[config.mk]
export PLATFORM = asap7
export DESIGN_NAME = result_writer_flat
export DESIGN_NICKNAME = d
export VERILOG_FILES = /design/src/rtl/ucisc_pkg.sv /design/src/rtl/result_writer_if.sv /design/src/rtl/address_resolver.sv /design/src/rtl/result_writer.sv /design/src/flat_wrapper.sv
export SDC_FILE = /design/constraint.sdc
export NUM_CORES = 1
export LEC_CHECK = 0
export ABC_CLOCK_PERIOD_IN_PS = 150
export BUFFER_PORTS_ARGS = -buffer_cell BUFx2_ASAP7_75t_R
export CAP_MARGIN = 20
export CORE_MARGIN = 1
export CORE_UTILIZATION = 25
export CORNER = BC
export CTS_BUF_LIST = BUFx8_ASAP7_75t_R
export DETAILED_ROUTE_END_ITERATION = 8
export PLACE_DENSITY_LB_ADDON = 0.1
export REMOVE_ABC_BUFFERS = 1
export SLEW_MARGIN = 20
export SYNTH_ARGS = -nofsm -noshare
export SYNTH_HDL_FRONTEND = slang
export SYNTH_HIERARCHICAL = 1
export SYNTH_MINIMUM_KEEP_SIZE = 0
export SYNTH_SLANG_ARGS = --single-unit
[constraint.sdc]
# times in ps, capacitances in fF
create_clock -name clock -period 150 [get_ports clock]
set_input_delay 0 -clock clock [delete_from_list [all_inputs] [get_ports clock]]
set_output_delay 0 -clock clock [all_outputs]
set_load 0.5 [all_outputs]
[src/rtl/ucisc_pkg.sv]
// rtl/ucisc_pkg.sv - shared uCISC result-writer state encoding and offset width
package ucisc_pkg;

   localparam int OFFSET_WIDTH = 4;

   typedef enum logic [1:0] {
      RW_IDLE  = 2'd0,
      RW_ISSUE = 2'd1,
      RW_DONE  = 2'd2
   } rw_state_e;

endpackage

[src/rtl/result_writer_if.sv]
// rtl/result_writer_if.sv - single-beat memory write port of the result writer
interface result_writer_if #(
   parameter int WIDTH = 16
);
   logic [WIDTH-1:0] mem_address;
   logic [WIDTH-1:0] mem_data_out;
   logic             mem_write;
   logic             mem_ready;

   modport master (
      output mem_address,
      output mem_data_out,
      output mem_write,
      input  mem_ready
   );

   modport slave (
      input  mem_address,
      input  mem_data_out,
      input  mem_write,
      output mem_ready
   );
endinterface

[src/rtl/address_resolver.sv]
// rtl/address_resolver.sv - destination address and new base from base/offset/increment
// Optional pre-decrement push selected by macro RESULT_WRITER_PUSH_EN.
module address_resolver
   import ucisc_pkg::*;
#(
   parameter int WIDTH = 16
) (
   input  logic [WIDTH-1:0]        base_i,
   input  logic [OFFSET_WIDTH-1:0] offset_i,
   input  logic                    increment_i,
   output logic [WIDTH-1:0]        address_o,
   output logic [WIDTH-1:0]        updated_base_o
);

   logic [WIDTH-1:0] offset_address;

   // Offset is zero-extended; the sum wraps naturally at WIDTH bits.
   assign offset_address = base_i + {{(WIDTH-OFFSET_WIDTH){1'b0}}, offset_i};

`ifdef RESULT_WRITER_PUSH_EN
   logic [WIDTH-1:0] pushed_address;

   assign pushed_address = base_i - {{(WIDTH-1){1'b0}}, 1'b1};
   assign address_o      = increment_i ? pushed_address : offset_address;
   assign updated_base_o = increment_i ? pushed_address : base_i;
`else
   logic unused_increment;

   assign unused_increment = increment_i;
   assign address_o        = offset_address;
   assign updated_base_o   = base_i;
`endif

endmodule

[src/rtl/result_writer.sv]
// rtl/result_writer.sv - stores a finished result word to memory and reports completion
// Push addressing is enabled with macro RESULT_WRITER_PUSH_EN (see address_resolver).
module result_writer
   import ucisc_pkg::*;
#(
   parameter int WIDTH = 16
) (
   input  logic                    clock,
   input  logic                    reset_n,
   input  logic                    start,
   input  logic [WIDTH-1:0]        value,
   input  logic [WIDTH-1:0]        base_address,
   input  logic [OFFSET_WIDTH-1:0] offset,
   input  logic                    destination_mem,
   input  logic                    increment,
   result_writer_if.master         mem,
   output logic [WIDTH-1:0]        updated_base,
   output logic                    busy,
   output logic                    done
);

   rw_state_e        state_q, state_d;
   logic [WIDTH-1:0] address_q, address_d;
   logic [WIDTH-1:0] data_q, data_d;
   logic [WIDTH-1:0] base_q, base_d;
   logic [WIDTH-1:0] resolved_address;
   logic [WIDTH-1:0] resolved_base;
   logic             write_o;
   logic             busy_o;
   logic             done_o;

   // Push mode only makes sense for a memory destination.
   address_resolver #(
      .WIDTH (WIDTH)
   ) u_address_resolver (
      .base_i         (base_address),
      .offset_i       (offset),
      .increment_i    (increment & destination_mem),
      .address_o      (resolved_address),
      .updated_base_o (resolved_base)
   );

   always_ff @(posedge clock or negedge reset_n) begin
      if (!reset_n) begin
         state_q   <= RW_IDLE;
         address_q <= '0;
         data_q    <= '0;
         base_q    <= '0;
      end else begin
         state_q   <= state_d;
         address_q <= address_d;
         data_q    <= data_d;
         base_q    <= base_d;
      end
   end

   always_comb begin
      state_d   = state_q;
      address_d = address_q;
      data_d    = data_q;
      base_d    = base_q;
      write_o   = 1'b0;
      busy_o    = 1'b1;
      done_o    = 1'b0;
      case (state_q)
         RW_IDLE: begin
            busy_o = 1'b0;
            if (start) begin
               if (destination_mem) begin
                  address_d = resolved_address;
                  data_d    = value;
                  base_d    = resolved_base;
                  state_d   = RW_ISSUE;
               end else begin
                  base_d  = base_address;
                  state_d = RW_DONE;
               end
            end
         end
         RW_ISSUE: begin
            write_o = 1'b1;
            if (mem.mem_ready) begin
               state_d = RW_DONE;
            end
         end
         RW_DONE: begin
            done_o  = 1'b1;
            state_d = RW_IDLE;
         end
         default: begin
            state_d = RW_IDLE;
         end
      endcase
   end

   // Strobe is decoded from state so reset removes it without a clock edge.
   assign mem.mem_write    = write_o;
   assign mem.mem_address  = address_q;
   assign mem.mem_data_out = data_q;
   assign updated_base     = base_q;
   assign busy             = busy_o;
   assign done             = done_o;

endmodule

[src/flat_wrapper.sv]
// flat-port wrapper written by rule: the top's interface ports become plain ports
module result_writer_flat import ucisc_pkg::*;
#(
   parameter int WIDTH = 16
)
  (clock, reset_n, start, value, base_address, offset, destination_mem, increment, updated_base, busy, done, mem_mem_address, mem_mem_data_out, mem_mem_write, mem_mem_ready);
  result_writer_if #(.WIDTH(WIDTH)) mem_i ();
  input  logic clock;
  input  logic reset_n;
  input  logic start;
  input  logic [WIDTH-1:0] value;
  input  logic [WIDTH-1:0] base_address;
  input  logic [OFFSET_WIDTH-1:0] offset;
  input  logic destination_mem;
  input  logic increment;
  output logic [WIDTH-1:0] updated_base;
  output logic busy;
  output logic done;
  output wire logic [$bits(mem_i.mem_address)-1:0] mem_mem_address;
  output wire logic [$bits(mem_i.mem_data_out)-1:0] mem_mem_data_out;
  output wire logic [$bits(mem_i.mem_write)-1:0] mem_mem_write;
  input wire logic [$bits(mem_i.mem_ready)-1:0] mem_mem_ready;
  assign mem_mem_address = mem_i.mem_address;
  assign mem_mem_data_out = mem_i.mem_data_out;
  assign mem_mem_write = mem_i.mem_write;
  assign mem_i.mem_ready = mem_mem_ready;
  result_writer #(.WIDTH(WIDTH)) u_core (.clock(clock), .reset_n(reset_n), .start(start), .value(value), .base_address(base_address), .offset(offset), .destination_mem(destination_mem), .increment(increment), .mem(mem_i), .updated_base(updated_base), .busy(busy), .done(done));
endmodule
## Yosys cells after proc, flatten, opt, wreduce, memory -nomap -nowiden

Cells that the tools add are included.

| cells by class | value |
|---|---|
| add/subtract/negate cells | 1 |
| eq/ne operators | 4 |
| muxes and demuxes | 7 |
| reductions and logical operators | 4 |

Operators with widths:

| kind | number |
|---|---|
| adder 16 x 4 -> 16 bit | 1 |
| 2-to-1 mux 2 bit | 3 |
| != test 2 bit (second input constant) | 2 |
| case mux 2 bit (2 select lines) | 1 |
| AND reduction 2 bit | 2 |
| 2-to-1 mux 1 bit | 3 |
| AND reduction 3 bit | 1 |
| equality test 2 x 1 -> 1 bit (second input constant) | 1 |
| equality test 2 bit (second input constant) | 1 |
| zero test 2 bit | 1 |

| word-level totals | value |
|---|---|
| register bits after elaboration | 50 |
| input bits | 42 |
| output and inout port bits | 51 |
| word-level logic and storage cells | 20 |

## Depth between registers and ports, before layout

| depth | value |
|---|---|
| word-level depth | 3 |
| mapped depth | 9 |
| depth with buffers taken out | 8 |

## By module

The synthesis kept the hierarchy.

By module, submodules not included:

| module | times used | cells an instance | area each (um2) | sequential area each (um2) |
|---|---|---|---|---|
| result_writer | 1 | 256 | 35.313 | 18.954 |
| address_resolver | 1 | 60 | 6.984 | 0.000 |

## Worst setup path before layout

Ideal clock, no wire load.

| timing path | value |
|---|---|
| path kind | input port to flip-flop |
| start point | input offset[0] |
| end point | register u_core.address_q[8] (netlist: u_core/mem.mem_address[8]) |
| library setup time | 14.7 ps |
| data arrival time | 154.5 ps |
| required time | 135.3 ps |
| setup slack | -19.2 ps |
| stages | 9 |
| path buffers | 1 |
| cell sequence | AND2x2 FAx1 INVx2 MAJx2 OA211x2 BUFx6f AND3x1 XOR2x2 AO21x1 |

| on the way | value |
|---|---|
| longest elaborated chain between the ends | 1 |

Ends and longest elaborated chain:

| item | RTL line | source |
|---|---|---|
| from (decl) | flat_wrapper.sv:13 | `input logic [OFFSET_WIDTH-1:0] offset;` |
| adder 16 x 4 -> 16 bit | address_resolver.sv:18 | `assign offset_address = base_i + {{(WIDTH-OFFSET_WIDTH){1'b0}}, offset_i};` |
| named net u_core.resolved_address[8] | result_writer.sv:26 | `logic [WIDTH-1:0] resolved_address;` |
| to (signal assigned) | result_writer.sv:51 | `address_q <= address_d;` |
| to (decl) | result_writer.sv:23 | `logic [WIDTH-1:0] address_q, address_d;` |

The timed path passes the listed nets, and every way through them passes these cells.
A chain may end at the register's enable or synchronous reset.

## Worst setup path in the final report

| timing path | value |
|---|---|
| start point | register u_core.state_q[1] |
| end point | register u_core.data_q[12] (netlist: u_core/mem.mem_data_out[12]) |

| on the way | value |
|---|---|
| longest elaborated chain between the ends | 2 |

Ends and longest elaborated chain:

| item | RTL line | source |
|---|---|---|
| from (decl) | result_writer.sv:22 | `rw_state_e state_q, state_d;` |
| from (signal assigned) | result_writer.sv:50 | `state_q <= state_d;` |
| zero test 2 bit | result_writer.sv:65 | `case (state_q)` |
| AND reduction 3 bit (no source line) | -- |  |
| to (signal assigned) | result_writer.sv:52 | `data_q <= data_d;` |
| to (decl) | result_writer.sv:24 | `logic [WIDTH-1:0] data_q, data_d;` |

Every way passes these cells.

==> flow_summary_export.csv <==
group,metric,value,unit
run_status,status,"finished, violations left",
run_status,violations,"negative setup slack",
clock_tree,cts_sinks,50,
cells_and_area,ff_latch_area,19.0,sq um
global_routing,grt.overflow.total,0,
sta,finalSetupTns,-33.7,ps
critical_path,crit_chain,"AND4x2 -> BUFx6f -> BUFx6f -> NOR2x1 -> AO21x1",
synthesis,synth_area,42.2,sq um
sta,finalCritPeriodShare,1.02,
critical_path,path_max_fanout,10,
clock_tree,h-tree-depth,2,
sta,relSlewSlack,0.738,
pwr,p_int,1.26,mW
cells_and_area,layout_commonest_cell,"BUFx2",
critical_path,crit_path_start_kind,"flip-flop",
pwr,peakVddDrop,0.00624,V
synthesis,yosysWarnings,34,
cells_and_area,multiInputGateArea,17.4,sq um
critical_path,slowest_stage,"DFFASRHQNx1",
route,wl,997,um
synthesis,avgSynthCellArea,0.134,sq um
pwr,switchingPower,583,uW
floorplan,io_pins,93,
placement,dp_hpwl,686,um
pwr,swShare,0.317,
critical_path,crit_path_end_kind,"flip-flop",
pwr,power_leakage,30.7,nW
cells_and_area,final_nets,575,
floorplan,start_util,0.257,
floorplan,die_h,15.0,um
global_routing,grt_max_degree,34,
critical_path,path_buf_inv,2,
job,maxCapViolations,0,
critical_path,crit_family,"flip-flops",
route,drcViolationCount,0,
global_routing,grt_pass1_vias,3267,
cells_and_area,final_cell_mix,"BUFx2, INVx1, DFFASRHQNx1, TIEHIx1",
route,wl_per_cell,1.59,um
sta,fin_ws,-2.60,ps
sta,max_freq,6550,MHz
cells_and_area,drive_above_1_share,0.462,
synthesis,syn_inst,315,
placement,dp_slack,-38.2,ps
clock_tree,clockRootBuffer,"BUFx8",
sta,rsz0062_at_grt,"true",
route,first_pass_iters,2,
clock_tree,clkTransAtPathRegs,15,ps
worst_hold_path,min_path_type,"in2reg",
pwr,p_total,1.84,mW
sta,tightest_slew,83.9,ps
cells_and_area,antenna_cells,0,
placement,dpl.cell_count,546,
sta,whs,2.37,ps
clock_tree,clock_latency,38,ps
pwr,power_density,30300,nW/um^2
cells_and_area,areaGrowthSynthToFinish,43.6,%
route,viasPerCell,5.28,
sta,min_period,153,ps
placement,io_buffers,91,
clock_tree,cts_tree,"built",
route,drt_iter0_drc,77,
pwr,pwr-share-clk,0.175,
floorplan,core,164,sq um
cells_and_area,nFillCells,853,
cells_and_area,fin_util,0.369,
sta,skew,2.36,ps
clock_tree,cts-buffers-inserted,5,
global_routing,grt_pass1_wl,1.60,mm
pwr,comb_power_share,0.397,
critical_path,cpPeakStageDelay,50,ps
sta,setup_viol,18,
critical_path,crit_arrival,187,ps
floorplan,die_w,15.0,um
pwr,seq_power_share,0.428,
critical_path,path_common_cell,"BUFx6f",
clock_tree,cts_buffer_depth,2,
placement,gp_congestion,0.521,
global_routing,track_usage,0.0554,
cells_and_area,fin_area,60.6,sq um
placement,post_dp_cell_area,53.5,sq um
floorplan,dieArea,225,sq um
critical_path,critPathRequiredTime,184,ps
cells_and_area,final_cells,626,
sta,hold_violations,0,
route,ant_nets,0,
floorplan,row_count,47,
sta,drv_slew,0,
route,num_vias,3305,
critical_path,crit_type,"reg2reg",
layer usage:
layer  global-route usage  up-vias  wire length (um)  share of wire
M4                 0.0243       40                78          0.078
M6                      0        0                 0              0
M7                      0        -                 0              0
M1                      -     1334                 -              -
M3                  0.103      137               443           0.44
M5                 0.0176        0                38          0.038
M2                  0.127     1794               437           0.44
flip-flops by register name, summed over array words and instances (netlist names):
register,flops
u_core/updated_base,16
u_core/mem.mem_data_out,16
u_core/mem.mem_address,16
u_core/state_q,2
final cells by class:
type                            instances  share of cell area
Clock buffer                            5              0.0144
Sequential cell                        50               0.313
Inverter                               70              0.0510
Timing Repair Buffer                  191               0.253
Multi-Input combinational cell        164               0.287
Clock inverter                          2             0.00144
Tap cell                               94              0.0452
Tie cell                               50              0.0361
tightest hold or removal path, cell delays in order:
cell     delay [ps]
BUFx2            11
BUFx3            14
INVx1             5
OA211x2          18
AOI21x1           5
final timing paths:
check	startpoint	endpoint	slack, ps	cells past startpoint
setup reg to reg	u_core/state_q[1]$_DFFE_PN0P_	u_core/mem.mem_data_out[12]$_DFFE_PN0P_	-3	5
setup / recovery	u_core/state_q[1]$_DFFE_PN0P_	u_core/mem.mem_data_out[12]$_DFFE_PN0P_	-3	5
max in group asynchronous	reset_n	u_core/mem.mem_data_out[5]$_DFFE_PN0P_	121	5
hold reg to reg	u_core/updated_base[5]$_DFFE_PN0P_	u_core/updated_base[5]$_DFFE_PN0P_	40	1
min in group asynchronous	reset_n	u_core/mem.mem_data_out[12]$_DFFE_PN0P_	7	5
hold / removal	base_address[0]	u_core/updated_base[0]$_DFFE_PN0P_	2	5
what timing repair did:
item | 4_1_cts | 5_1_grt
setup endpoints to repair | 40 | 33
hold endpoints to repair | 67 | 0
resized for setup | 7 | 8
pin swaps | 1 | 1
setup buffers | 2 | 1
hold buffers | 67 | 0
cloned | 2 | 2
power groups by stage:
| stage | registers (mW) | logic [mW] | clock network (mW) |
|---|---|---|---|
| 2_1_floorplan | 0.787 | 0.380 | 0 |
| 3_3_place_gp | 0.798 | 0.674 | 0 |
| 3_5_place_dp | 0.799 | 0.675 | 0 |
| 4_1_cts | 0.790 | 0.729 | 0.329 |
| 5_1_grt | 0.799 | 0.780 | 0.343 |
| 6_report | 0.788 | 0.730 | 0.321 |
No activity file was read; power rests on OpenSTA's default activity.
